**config.mk**
```make
export PLATFORM = ihp-sg13g2
export DESIGN_NAME = psum_drain_flat
export DESIGN_NICKNAME = d
export VERILOG_FILES = /design/src/rtl/psum_drain_if.sv /design/src/rtl/psum_drain.sv /design/src/flat_wrapper.sv
export SDC_FILE = /design/constraint.sdc
export NUM_CORES = 1
export LEC_CHECK = 0
export BUFFER_PORTS_ARGS = -buffer_cell sg13g2_buf_2
export CAP_MARGIN = 40
export CORE_ASPECT_RATIO = 0.9
export CORE_UTILIZATION = 50
export CTS_BUF_LIST = sg13g2_buf_16
export CTS_CLUSTER_DIAMETER = 80
export DETAILED_ROUTE_END_ITERATION = 8
export PLACE_DENSITY = 0.71
export SLEW_MARGIN = 20
export SYNTH_ARGS = -nofsm -noshare
export SYNTH_HDL_FRONTEND = slang
export SYNTH_SLANG_ARGS = --single-unit
```
**constraint.sdc**
```tcl
create_clock -name clk -period 2.08 [get_ports clk]
set_input_delay 0.104 -clock clk [delete_from_list [all_inputs] [get_ports clk]]
set_output_delay 0.104 -clock clk [all_outputs]
set_load 0.05 [all_outputs]
```
**src/rtl/psum_drain_if.sv**
```systemverilog
// Handshake bundle between the column-bottom drain and its neighbours.
// Carries the carry-save psum input and the resolved valid/ready output.
interface psum_drain_if #(
  parameter int W = 20
);
  logic         in_valid;
  logic [W-1:0] psum0;
  logic [W-1:0] psum1;
  logic         out_valid;
  logic         out_ready;
  logic [W-1:0] out_data;
  logic         out_ovf;

  // The drain itself sits on the slave side.
  modport slave (
    input  in_valid, psum0, psum1, out_ready,
    output out_valid, out_data, out_ovf
  );

  modport master (
    output in_valid, psum0, psum1, out_ready,
    input  out_valid, out_data, out_ovf
  );
endinterface

```
**src/rtl/psum_drain.sv**
```systemverilog
// Column-bottom drain: resolves the carry-save psum pair into a two's-complement
// sum, then buffers results in a first-word-fall-through FIFO with drop flagging.
module psum_drain #(
  parameter int SIZE  = 4,
  parameter int DEPTH = 4
) (
  input  logic                       clk,
  input  logic                       rstn,
  input  logic                       clr,
  psum_drain_if.slave                bus,
  output logic [$clog2(DEPTH):0]     count,
  output logic                       full,
  output logic                       drop
);
  localparam int W  = SIZE + 16;
  localparam int PW = $clog2(DEPTH);
  localparam int CW = PW + 1;
  localparam logic [CW-1:0] FULL_CNT = CW'(DEPTH);

  logic [W:0]    w_sum;
  logic          r_stg_v;
  logic [W-1:0]  r_stg_data;
  logic          r_stg_ovf;

  logic [W:0]    r_mem [DEPTH];
  logic [PW-1:0] r_wr_ptr;
  logic [PW-1:0] r_rd_ptr;
  logic [CW-1:0] r_count;
  logic          r_drop;

  logic          w_full;
  logic          w_valid;
  logic          w_pop;
  logic          w_push;
  logic          w_lose;
  logic [W:0]    w_head;

  // One extra bit so the top two bits of the sum expose signed overflow.
  assign w_sum = {bus.psum0[W-1], bus.psum0} + {bus.psum1[W-1], bus.psum1};

  // Resolve stage: loads every cycle, the array upstream can never be stalled.
  // NOTE: sequential state uses non-blocking assignments so every register
  // samples pre-edge values regardless of process ordering.
  always_ff @(posedge clk or negedge rstn) begin
    if (!rstn) begin
      r_stg_v    <= 1'b0;
      r_stg_data <= '0;
      r_stg_ovf  <= 1'b0;
    end else if (clr) begin
      r_stg_v    <= 1'b0;
    end else begin
      r_stg_v <= bus.in_valid;
      if (bus.in_valid) begin
        r_stg_data <= w_sum[W-1:0];
        r_stg_ovf  <= w_sum[W] ^ w_sum[W-1];
      end
    end
  end

  assign w_full  = (r_count == FULL_CNT);
  assign w_valid = (r_count != '0);
  assign w_pop   = w_valid && bus.out_ready && !clr;
  // A full FIFO still accepts when the head leaves in the same cycle.
  assign w_push  = r_stg_v && (!w_full || w_pop) && !clr;
  assign w_lose  = r_stg_v && w_full && !w_pop && !clr;

  // NOTE: the storage array has no reset; occupancy and pointers define what is
  // live, and the head is masked to zero whenever the FIFO is empty.
  always_ff @(posedge clk) begin
    if (w_push) r_mem[r_wr_ptr] <= {r_stg_ovf, r_stg_data};
  end

  always_ff @(posedge clk or negedge rstn) begin
    if (!rstn) begin
      r_wr_ptr <= '0;
      r_rd_ptr <= '0;
      r_count  <= '0;
      r_drop   <= 1'b0;
    end else if (clr) begin
      r_wr_ptr <= '0;
      r_rd_ptr <= '0;
      r_count  <= '0;
      r_drop   <= 1'b0;
    end else begin
      if (w_push) r_wr_ptr <= r_wr_ptr + PW'(1);
      if (w_pop)  r_rd_ptr <= r_rd_ptr + PW'(1);
      case ({w_push, w_pop})
        2'b10:   r_count <= r_count + CW'(1);
        2'b01:   r_count <= r_count - CW'(1);
        default: r_count <= r_count;
      endcase
      if (w_lose) r_drop <= 1'b1;
    end
  end

  assign w_head        = r_mem[r_rd_ptr];
  assign bus.out_valid = w_valid;
  assign bus.out_data  = w_valid ? w_head[W-1:0] : '0;
  assign bus.out_ovf   = w_valid ? w_head[W]     : 1'b0;
  assign count         = r_count;
  assign full          = w_full;
  assign drop          = r_drop;
endmodule

```
**src/flat_wrapper.sv**
```systemverilog
// flat-port wrapper written by rule: the top's interface ports become plain ports
module psum_drain_flat 
#(
  parameter int SIZE  = 4,
  parameter int DEPTH = 4
)
  (clk, rstn, clr, count, full, drop, bus_in_valid, bus_psum0, bus_psum1, bus_out_ready, bus_out_valid, bus_out_data, bus_out_ovf);
  psum_drain_if bus_i ();
  input  logic clk;
  input  logic rstn;
  input  logic clr;
  output logic [$clog2(DEPTH):0] count;
  output logic full;
  output logic drop;
  input wire logic [$bits(bus_i.in_valid)-1:0] bus_in_valid;
  input wire logic [$bits(bus_i.psum0)-1:0] bus_psum0;
  input wire logic [$bits(bus_i.psum1)-1:0] bus_psum1;
  input wire logic [$bits(bus_i.out_ready)-1:0] bus_out_ready;
  output wire logic [$bits(bus_i.out_valid)-1:0] bus_out_valid;
  output wire logic [$bits(bus_i.out_data)-1:0] bus_out_data;
  output wire logic [$bits(bus_i.out_ovf)-1:0] bus_out_ovf;
  assign bus_i.in_valid = bus_in_valid;
  assign bus_i.psum0 = bus_psum0;
  assign bus_i.psum1 = bus_psum1;
  assign bus_i.out_ready = bus_out_ready;
  assign bus_out_valid = bus_i.out_valid;
  assign bus_out_data = bus_i.out_data;
  assign bus_out_ovf = bus_i.out_ovf;
  psum_drain #(.SIZE(SIZE), .DEPTH(DEPTH)) u_core (.clk(clk), .rstn(rstn), .clr(clr), .bus(bus_i), .count(count), .full(full), .drop(drop));
endmodule
```
# --- After elaboration in Yosys (flattened, before gate mapping) ---
# Memories as Yosys holds them, arrays and structs flattened.
# Index checks and enable logic that the tools add are counted.
word_totals:
  wordCells: 48
  out_inout_bits: 27
  mem_count: 1
  input_bits: 45
  reg_bits: 30
  ram_bits: 84
op_classes:
  add_sub_neg: 5
  n_reduce_logical: 17
  n_eq_ne: 3
  n_mux: 13
  n_bitwise: 2
memory_table:
  columns: ["name", "words", "word_bits", "read_ports", "rd_clocked_by_memory_dff", "wr", "line_no", "text"]
  rows:
  - ["u_core.r_mem", 4, 21, 1, 0, 1, "psum_drain.sv:25", "logic [W:0] r_mem [DEPTH];"]
ops:
  columns: ["operator", "n"]
  rows:
  - ["$add 20x20->21", 1]
  - ["$mux 20", 1]
  - ["$mux 2", 4]
  - ["$logic_and 1x1->1", 7]
  - ["$mux 1", 6]
  - ["$pmux 3 s2", 1]
  - ["$reduce_bool 2->1", 3]
  - ["$reduce_bool 3->1", 2]
  - ["$add 2x1->2 const B", 2]
  - ["$add 3x1->3 const B", 1]
  - ["$eq 3x3->1 const B", 1]
  - ["$logic_not 1->1", 3]
  - ["$mux 3", 1]
  - ["$sub 3x1->3 const B", 1]
  - ["$eq 2x1->1 const B", 1]
  - ["$eq 2x2->1 const B", 1]
  - ["$reduce_and 2->1", 1]
  - ["$logic_or 1x1->1", 1]
  - ["$not 1->1", 1]
  - ["$xor 1x1->1", 1]

# --- Depth between registers and ports, before layout ---
# Gate-level depths: netlist of run 1.
depth:
  ltp_word: 9
  depth_mapped: 12
  ltp_nobuf: 9

# --- Least setup slack after synthesis of run 1 ---
# No wires, ideal clock.
synth_timing:
  path_kind: "register to register"
  start: "register u_core.r_count[2], in the netlist u_core.count[2]"
  end: "memory u_core.r_mem[3][13] (netlist name)"
  setup_ns: 0.122
  stages_incl_launch_ff: 11
  required_ns: 1.958
  path_buffers: 3
  period_less_slack_ns: 1.822
  setup_slack_ns: 0.258
  t_arrival_ns: 1.701
  path_cell_list: "dfrbpq_1 buf_8 nor2b_1 nor2b_1 o21ai_1 nand2_1 nor2_1 nand3_1 buf_1 buf_4 mux2_1"
synth_via:
  elab_cells_between_ends: 10
  cone_classes: "1 x eq/ne; 2 x mux; 7 x reduce/logical"
synth_lines:
  columns: ["item", "line_no", "text"]
  rows:
  - ["start: declaration", "psum_drain.sv:28", "logic [CW-1:0] r_count;"]
  - ["start signal: assignment", "psum_drain.sv:88", "2'b10: r_count <= r_count + CW'(1);"]
  - ["start signal: assignment", "psum_drain.sv:89", "2'b01: r_count <= r_count - CW'(1);"]
  - ["start signal: assignment", "psum_drain.sv:90", "default: r_count <= r_count;"]
  - ["$eq 3x3->1", "psum_drain.sv:60", "assign w_full = (r_count == FULL_CNT);"]
  - ["via full", "flat_wrapper.sv:13", "output logic full;"]
  - ["$logic_not 1->1", "psum_drain.sv:64", "assign w_push = r_stg_v && (!w_full || w_pop) && !clr;"]
  - ["$logic_or 1x1->1", "psum_drain.sv:64", null]
  - ["$logic_and 1x1->1 (2 in a row)", "psum_drain.sv:64", null]
  - ["$mux 1", "psum_drain.sv:70", "if (w_push) r_mem[r_wr_ptr] <= {r_stg_ovf, r_stg_data};"]
  - ["$mux 1 (implied by the code)", "psum_drain.sv:70", null]
  - ["end: declaration", "psum_drain.sv:25", null]
# The timed path passes the listed nets, and every way through them passes these cells.

# --- Worst setup path in the final report of run 1 ---
layout_timing:
  start: "register u_core.r_count[2], in the netlist u_core.count[2]"
  end: "memory u_core.r_mem[2][6] (netlist name)"
layout_via:
  elab_chain_len: 8
  elab_cells_between_ends: 10
  cone_classes: "1 x eq/ne; 2 x mux; 7 x reduce/logical"
layout_rtl:
  columns: ["item", "line_no", "text"]
  rows:
  - ["$reduce_bool 3->1", "psum_drain.sv:61", "assign w_valid = (r_count != '0);"]
  - ["$logic_and 1x1->1 (2 in a row)", "psum_drain.sv:62", "assign w_pop = w_valid && bus.out_ready && !clr;"]
  - ["$logic_or 1x1->1 *", "psum_drain.sv:64", null]
  - ["$logic_and 1x1->1 * (2 in a row)", "psum_drain.sv:64", null]
  - ["$mux 1 *", "psum_drain.sv:70", null]
  - ["$mux 1 (implied by the code) *", "psum_drain.sv:70", null]
# Every way passes the cells marked *; elsewhere a longest branch is shown, timed or not.

==> metrics, run 1 <==
Peak Freq 559 MHz; Unique masters post-synth 38; CTS root buf buf_16; WP buf/inv 1; Max Transition Viols Final 0; global-route wire length before repair 31.4 mm; overall power 0.00901 W; placed cell count 692; clock power share 49.9%; Comb pwr share 8.2%; Worst-Margin Slew between 0.3 and 0.4 ns; Top FF cell, synth dfrbpq_1; drt via density 5.85; final hold violation count 0; worst-path cell with the longest stage delay dfrbpq_1; standard-cell rows 37; Worst Path Required 2.24 ns; final-stage net count 789; Crit path top cell by count nand2_1; Taps Inserted 0; setup slack, reg-to-reg 0.29 ns; DRT Wirelength approximately 20 mm; unrepaired setup endpoints after global routing false; status finished with violations; post-layout util between 60 and 70%; # port buffers 71; CTS tree done; Num CTS Buffers about 50; die area 34200 sq um; skew final 0.00745 ns; Yosys warning total 1; CP Max Fanout 7; share of layout cells above drive strength 1 17.7%; Clock Latency Late Sink 0.28 ns; H-tree depth 5; failing checks max-fanout violations; setup bufs post-CTS 0; Max Cap Viol 0; Top delay family on crit path simple AND/OR/NAND/NOR gates; Pre-antenna DRT Iters 4; Post-Route Setup TNS 0 ns; Power per Cell Area 619 nW/um^2; Setup crit end kind register; Slew HR 85.0%; sequential group share of total power 41.9%; fin crit share 86.1%; WL/cell around 26 microns; crit path DAT 1.95 ns; Routed Antenna Nets 0; R2R cell count 9; CP Class register to register; Core Area approximately 22000 sq um; antenna violations before repair 0; # DRC 0; Synth-to-Final Area Change 29.5%; CP Launch Type register; Hold Slack 0.0387 ns; critical path, cell by cell or3_1 -> nand2_1 -> o21ai_1 -> nand2_1 -> nor2_1 -> nand2_1 -> nor2_2 -> buf_2 -> mux2_1; largest net degree at the start of global routing 17; leakage power 596 nW; Gate Count Post-Synth 542; vias 4420; sw power 0.00160 W; Longest Clk Path Bufs 3; # setup viols final 0; I/O pin count 72; final-layout fill cell count 989; CTS clk-pin slew, worst paths 0.02 ns; max-fanout violation count 1; Inserted Diodes 0; Initial Util 51.0%; Synth Register Bits between 100 and 150; GP Congestion 0.517; reg-to-reg startpoint u_core.count[2]; worst min-delay path category input port to asynchronous set/reset pin; total grt overflow 0; syn avg cell area around 21 sq um; Initial DRC Count 171; die width 193 microns; Die Height around 180 microns; Tmin final 1.79 ns; post-route insts no fill approximately 760; Tot GR Track Use 8.02%; CP max stage delay 0.25 ns; r2r endpoint u_core.r_mem[2][6]; VDD IR max 4.07 mV; internal power 0.00741 W; Cell Area, Synth between 10000 and 15000 sq um; CTS sink count 114; Sw Share between 10% and 20%; Seq/Total Area, Yosys 49.7%; post-DP HPWL 14.6 mm; vias in the first global route 4776
## cell usage in the layout, fill, tap and decap left out, types with 21 or more instances in the layout
| cell | Yosys | routed |
|---|---|---|
| tiehi | 1 | 84 |
| dfrbpq_1 | 114 | 114 |
| mux4_1 | 21 | 21 |
| xnor2_1 | 29 | 29 |
| nor2_1 | 24 | 24 |
| and2_1 | 29 | 29 |
| mux2_1 | 85 | 85 |
| buf_16 | 0 | 49 |
| inv_1 | 12 | 26 |
| o21ai_1 | 37 | 37 |
| nand2_1 | 38 | 38 |
| buf_1 | 21 | 31 |
| buf_2 | 4 | 77 |
## through the flow
| stage | instance area [sq um] | setup WS [ns] |
|---|---|---|
| 2_1_floorplan | 11800 | 0.258 |
| 3_3_place_gp | 12200 | 0.380 |
| 3_5_place_dp | 12200 | 0.338 |
| 4_1_cts | 14500 | 0.316 |
| 5_1_grt | 14500 | 0.192 |
| 6_report | 14500 | 0.290 |
## registers in the layout, indices dropped and copies added, names as in the netlist
name and count:
u_core.count 3, u_core.drop 1, u_core.r_mem 84, u_core.r_rd_ptr 2, u_core.r_stg_data 20, u_core.r_stg_ovf 1, u_core.r_stg_v 1, u_core.r_wr_ptr 2
## cells in the mapped netlist, drive strengths merged, types with 2 or more instances
master,count,area (sq um)
dfrbpq,114,5580
mux2,85,1540
buf,41,530
nand2,38,276
o21ai,37,336
and2,29,263
xnor2,29,421
nor2,25,185
mux4,21,800
a21oi,20,187
inv,13,72.6
xor2,13,189
nand3,12,109
nor3,10,90.7
or2,8,72.6
nor2b,7,67.1
a21o,6,78.0
a221oi,6,87.1
a22oi,5,54.2
nand2b,5,50.8
and3,4,50.8
nand3b,3,38.1
nand4,3,32.7
nor4,3,54.4
or3,2,25.4
## worst register-to-register path, stage delays in order (launching register included)
cell	delay [ns]
dfrbpq_1	0.25
or3_1	0.13
nand2_1	0.08
o21ai_1	0.17
nand2_1	0.15
nor2_1	0.11
nand2_1	0.09
nor2_2	0.24
buf_2	0.24
mux2_1	0.19
## worst max-delay path by stage
stage          slack, ns             from  cells after the start                   to
6_report            0.29  u_core.count[2]                      9   u_core.r_mem[2][6]
5_1_grt             0.19  u_core.count[2]                      8  u_core.r_mem[3][18]
4_1_cts             0.32  u_core.count[2]                      8  u_core.r_mem[3][18]
3_5_place_dp        0.34  u_core.count[2]                      8  u_core.r_mem[3][14]
3_3_place_gp        0.38     bus_psum0[0]                     10     u_core.r_stg_ovf
2_1_floorplan       0.26  u_core.count[2]                     10  u_core.r_mem[3][13]
## layout make-up
class                           instances  area, sq um  share of cell area (%)
Clock inverter                         14         76.2                   0.524
Multi-Input combinational cell        373         5040                    34.6
Inverter                               13         72.6                   0.499
Timing Repair Buffer                  109          940                    6.46
Tie cell                               84          610                    4.19
Clock buffer                           49         2220                    15.3
Sequential cell                       114         5580                    38.4
## power by group through the flow
stage          sequential (W)  combinational, W  clock (W)
2_1_floorplan         0.00369          0.000608          0
3_5_place_dp          0.00379          0.000732          0
3_3_place_gp          0.00377          0.000715          0
5_1_grt               0.00382          0.000813    0.00463
6_report              0.00377          0.000743    0.00449
4_1_cts               0.00378          0.000743    0.00452
## logic make-up (layout without fill, tap and decap cells)
group                     after synthesis  in the layout  synth area share, %
other                                   1             84               0.0646
xor gates and xnor gates               42             42                 5.43
DFF                                   114            114                 49.7
and+or+nand+nor                       151            151                 12.0
AOI/OAI and AO/OA                      74             74                 6.60
muxes                                 106            106                 20.9
buffers and inverters                  54            185                 5.36
## layer usage
metal | routed length [microns] | share of wire, % | GRT usage, %
Metal2 | 10600 | 53 | 19.4
Metal3 | 9040 | 46 | 13.2
Metal4 | 184 | 0.93 | 0
Metal5 | 14 | 0.070 | 0
## timing repair
| action | CTS | global route |
|---|---|---|
| endpoints found under the hold margin | 4 | 0 |
| hold buffers | 1 | 0 |
| setup endpoints to repair | 0 | 0 |
| resized for setup | 0 | 0 |
Power figures use the tool's default switching activity.
==> inputs of run 2 (changes only) <==
--- a/config.mk
+++ b/config.mk
@@ -12,7 +12,7 @@
 export CTS_BUF_LIST = sg13g2_buf_16
 export CTS_CLUSTER_DIAMETER = 80
 export DETAILED_ROUTE_END_ITERATION = 8
-export PLACE_DENSITY = 0.71
+export PLACE_DENSITY = 0.67
 export SLEW_MARGIN = 20
 export SYNTH_ARGS = -nofsm -noshare
 export SYNTH_HDL_FRONTEND = slang
==> constraint.sdc (replaced) <==
create_clock -name clk -period 1.9 [get_ports clk]
set_input_delay 0.095 -clock clk [delete_from_list [all_inputs] [get_ports clk]]
set_output_delay 0.095 -clock clk [all_outputs]
set_load 0.05 [all_outputs]
==> metrics, run 2 (synthesis results as in run 1) <==
Routed Metal4 length 210 microns; skew final 0.00798 ns; post-route insts no fill 756; DRT Metal2 WL approximately 11 mm; Max Cap Viol 0; Worst Path Required 2.06 ns; post-DP HPWL 14.7 mm; CTS tree done; CP Max Fanout 7; Tmin final approximately 1.8 ns; final worst-path setup slack roughly 0.095 ns; commonest non-fill, non-tap cell in the layout dfrbpq_1; VDD IR max around 5.4 mV; CP Launch Type register; Hold Crit Endpoint u_core.r_stg_ovf; max reg flops 84; pre-CTS setup slack 0.130 ns; H-tree depth 5; antenna violations before repair 0; standard-cell rows 37; worst min-delay path category input port to register; die area 34200 sq um; overall power 0.00988 W; Final Cell Area 14600 sq um; max-fanout violation count 1; WL/cell 26.6 microns; total grt overflow 0; Num CTS Buffers 49; Max Transition Viols Final 0; hold_sp bus_psum0[19]; # setup viols final 0; Pre-antenna DRT Iters 4; failing checks max-fanout violations; Taps Inserted 0; global-route wire length before repair 31.7 mm; CTS root buf buf_16; CTS sink count 114; # port buffers 71; most frequent cells in the layout dfrbpq_1 (114), mux2_1 (85), tiehi (84); final-stage net count 789; Initial DRC Count roughly 190; status finished with violations; largest net degree at the start of global routing 17; Post-Route Setup TNS 0 ns; R2R cell count 9; leakage power 597 nW; CTS clk-pin slew, worst paths 0.02 ns; Peak Freq around 550 MHz; crit path DAT slightly below 2 ns; placed cell count 688; drt via density 5.85; share of layout cells above drive strength 1 a little under a fifth; reg-to-reg startpoint u_core.count[2]; Inserted Diodes 0; Tot GR Track Use 8.09%; Setup crit end kind register; Slew HR 86.4%; vias between 4000 and 5000; WL Metal3 9.39 mm; Longest Clk Path Bufs 3; die width about 190 microns; DRT Wirelength 20.1 mm; final hold violation count 0; Core Area 22000 sq um; Die Height 177 microns; Power per Cell Area just under 700 nW/um^2; fin crit share 95.0%; I/O pin count 72; CP Class register to register; Routed Antenna Nets 0; r2r endpoint u_core.r_mem[2][14]; # DRC 0; hold path depth 3; largest reg by FF count u_core.r_mem; Clock Latency Late Sink 0.28 ns; area post-placement around 12000 sq um; vias in the first global route about 4800; setup slack, reg-to-reg roughly 0.095 ns; GP Congestion about 0.52; Worst-Margin Slew around 0.34 ns; Synth-to-Final Area Change 29.9%; Initial Util roughly 51%
-- run 2: stage by stage --
stage | hold slack, ns | utilization [%]
2_1_floorplan | 0.192 | -
3_3_place_gp | 0.263 | 55.5
3_5_place_dp | 0.268 | 55.5
4_1_cts | 0.0312 | 66.1
5_1_grt | 0.0487 | 66.2
6_report | 0.0435 | 66.2
-- run 2: routing by layer --
metal	track usage [%]	vias up	share of wire, %
Metal1	-	2344	-
Metal3	13.7	56	47
Metal5	0	-	0
Metal4	0.0260	0	1.0
Metal2	19.1	2019	52
-- run 2: layout make-up --
type	count	area [sq um]
inverter	13	72.6
clock buffer	49	2220
tie	84	610
multi-input combinational	373	5040
timing repair buffer	109	982
clock inverter	14	76.2
fill	981	7430
sequential	114	5580
-- run 2: power by group --
part | switching [W] | internal, W
sequential | 0.000237 | 0.00389
combinational | 0.000343 | 0.000473
clock | 0.00118 | 0.00375
total | 0.00176 | 0.00812
-- run 2: repair_timing --
action | in CTS | in global routing
gates resized for setup | 0 | 1
hold buffers | 1 | 0
endpoints found under the hold margin | 3 | 0
setup buffers | 0 | 4
setup endpoints to repair | 0 | 12
-- run 2: critical path, cell delays in order (launching register included) --
cell	delay [ns]
dfrbpq_1	0.25
or3_1	0.14
nand2_1	0.10
o21ai_1	0.19
nand2_1	0.14
nor2_1	0.13
nand2_1	0.11
nor2_2	0.21
buf_2	0.22
mux2_1	0.19
-- run 2: how the worst max path moves through the flow --
stage                     endpoint             from  cells after the start  slack [ns]
2_1_floorplan  u_core.r_mem[3][13]  u_core.count[2]                     10        0.08
3_3_place_gp      u_core.r_stg_ovf     bus_psum0[0]                     11        0.26
3_5_place_dp    u_core.r_mem[3][5]  u_core.count[2]                      8        0.13
4_1_cts         u_core.r_mem[3][7]  u_core.count[2]                      8        0.11
5_1_grt        u_core.r_mem[2][11]  u_core.count[2]                      9       -0.05
6_report       u_core.r_mem[2][14]  u_core.count[2]                      9         0.1
==> inputs of run 3 (changes only) <==
==> constraint.sdc (replaced) <==
create_clock -name clk -period 1.9 [get_ports clk]
set_input_delay 0.19 -clock clk [delete_from_list [all_inputs] [get_ports clk]]
set_output_delay 0.19 -clock clk [all_outputs]
set_load 0.05 [all_outputs]
==> metrics, run 3 (synthesis results as in run 1) <==
status finished with violations; failing checks max-fanout violations; setup slack, reg-to-reg 0.18 ns; hold_sp bus_psum1[19]; Clock Latency Late Sink 0.29 ns; Initial DRC Count 163; vias in the first global route 4549; die width 193 microns; final-layout fill cell count slightly below 1000; CTS sink count 114; leakage power 594 nW; Routed Antenna Nets 0; CTS root buf buf_16; largest net degree at the start of global routing 17; total grt overflow 0; Max Cap Viol 0; final-stage net count roughly 800; H-tree depth 5; Initial Util 51.0%; pre-CTS setup slack 0.170 ns; standard-cell rows 37; CP Max Fanout 8; r2r endpoint u_core.r_mem[3][13]; most frequent cells in the layout dfrbpq_1 (114), mux2_1 (85), tiehi (84); Longest Clk Path Bufs 3; Worst-Margin Slew 0.487 ns; placed cell count 692; crit path DAT between 1.5 and 2 ns; skew final 0.0129 ns; setup bufs post-CTS 0; R2R cell count 8; WL/cell between 20 and 30 microns; Worst Path Required about 2 ns; final hold violation count 0; overall power 0.00986 W; Power per Cell Area 675 nW/um^2; drt via density 5.79; # DRC 0; VDD IR max around 3.7 mV; Pre-antenna DRT Iters 4; CTS clk-pin slew, worst paths 0.02 ns; I/O pin count 72; Tmin final 1.72 ns; die area around 34000 sq um; post-layout util 66.3%; Post-Route Setup TNS 0 ns; unrepaired setup endpoints after global routing false; Tot GR Track Use 7.89%; commonest non-fill, non-tap cell in the layout dfrbpq_1; Setup crit end kind register; CP Class register to register; GP Congestion 0.523; antenna violations before repair 0; # setup viols final 0; DRT Wirelength roughly 20 mm; reg-to-reg startpoint u_core.count[2]; Peak Freq just under 600 MHz; Synth-to-Final Area Change 30.0%; Core Area 22000 sq um; CP Launch Type register; max reg flops 84; worst min-delay path category input port to register; Taps Inserted 0; CTS tree done; vias about 4400; final worst-path setup slack approximately 0.18 ns; Max Transition Viols Final 0; Num CTS Buffers 49; hold path depth 3; number of hold buffers added after cts 0; Inserted Diodes 0; Multi-input gate area about 5000 sq um; post-DP HPWL 14.7 mm; post-route insts no fill roughly 760; Die Height 177 microns; largest reg by FF count u_core.r_mem; share of layout cells above drive strength 1 18.1%; Hold Crit Endpoint u_core.r_stg_ovf; Slew HR 80.6%; global-route wire length before repair just over 30 mm; # port buffers 71; max-fanout violation count 1; Register Area approximately 5600 sq um; post-CTS sizing 0; fin crit share 90.7%
## run 3: cell count changes in the layout (fill, tap and decap cells not counted), sizes merged
cell	before	now
dlygate4sd3	1	0
## run 3: area by class of cell
cell class / instances / area share [%]
clock buffers: 49 / 15.2
clock inverters: 14 / 0.522
inverters: 13 / 0.497
multi-input cells: 373 / 34.5
flip-flops and latches: 114 / 38.2
tie cells: 84 / 4.17
repair buffers: 108 / 6.83
## run 3: worst max-delay path by stage
stage	from	slack, ns	to
2_1_floorplan	u_core.count[2]	0.08	u_core.r_mem[3][13]
3_3_place_gp	bus_psum0[0]	0.19	u_core.r_stg_ovf
3_5_place_dp	bus_psum0[0]	0.17	u_core.r_stg_ovf
4_1_cts	u_core.count[2]	0.17	u_core.r_mem[3][13]
5_1_grt	u_core.count[2]	0.01	u_core.r_mem[3][1]
6_report	u_core.count[2]	0.18	u_core.r_mem[3][13]
## run 3: worst max-delay path, cell delays in order (launching register included)
cell      delay (ns)
dfrbpq_1        0.21
or3_1           0.14
nand2_1         0.10
o21ai_1         0.14
nand2_1         0.13
nor2_1          0.10
nand3_1         0.43
buf_8           0.21
mux2_1          0.14
## run 3: power breakdown
group | internal, W | switching [W]
combinational | 0.000475 | 0.000342
clock | 0.00375 | 0.00118
sequential | 0.00389 | 0.000226
## run 3: metal layers
metal / wire length [microns] / up-vias / part of all wire, % / track usage, %
Metal1: - / 2351 / - / -
Metal2: 10500 / 1980 / 54 / 19.4
Metal3: 9010 / 39 / 46 / 12.8
Metal4: 139 / 0 / 0.71 / 0
Metal5: 0 / - / 0 / 0
## run 3: stage by stage
stage	hold WS (ns)	area (sq um)
final	0.142	14600
after global routing	0.0932	14600
after CTS	0.131	14600
after detailed placement	0.291	12300
after global placement	0.299	12300
after floorplan	0.287	11800
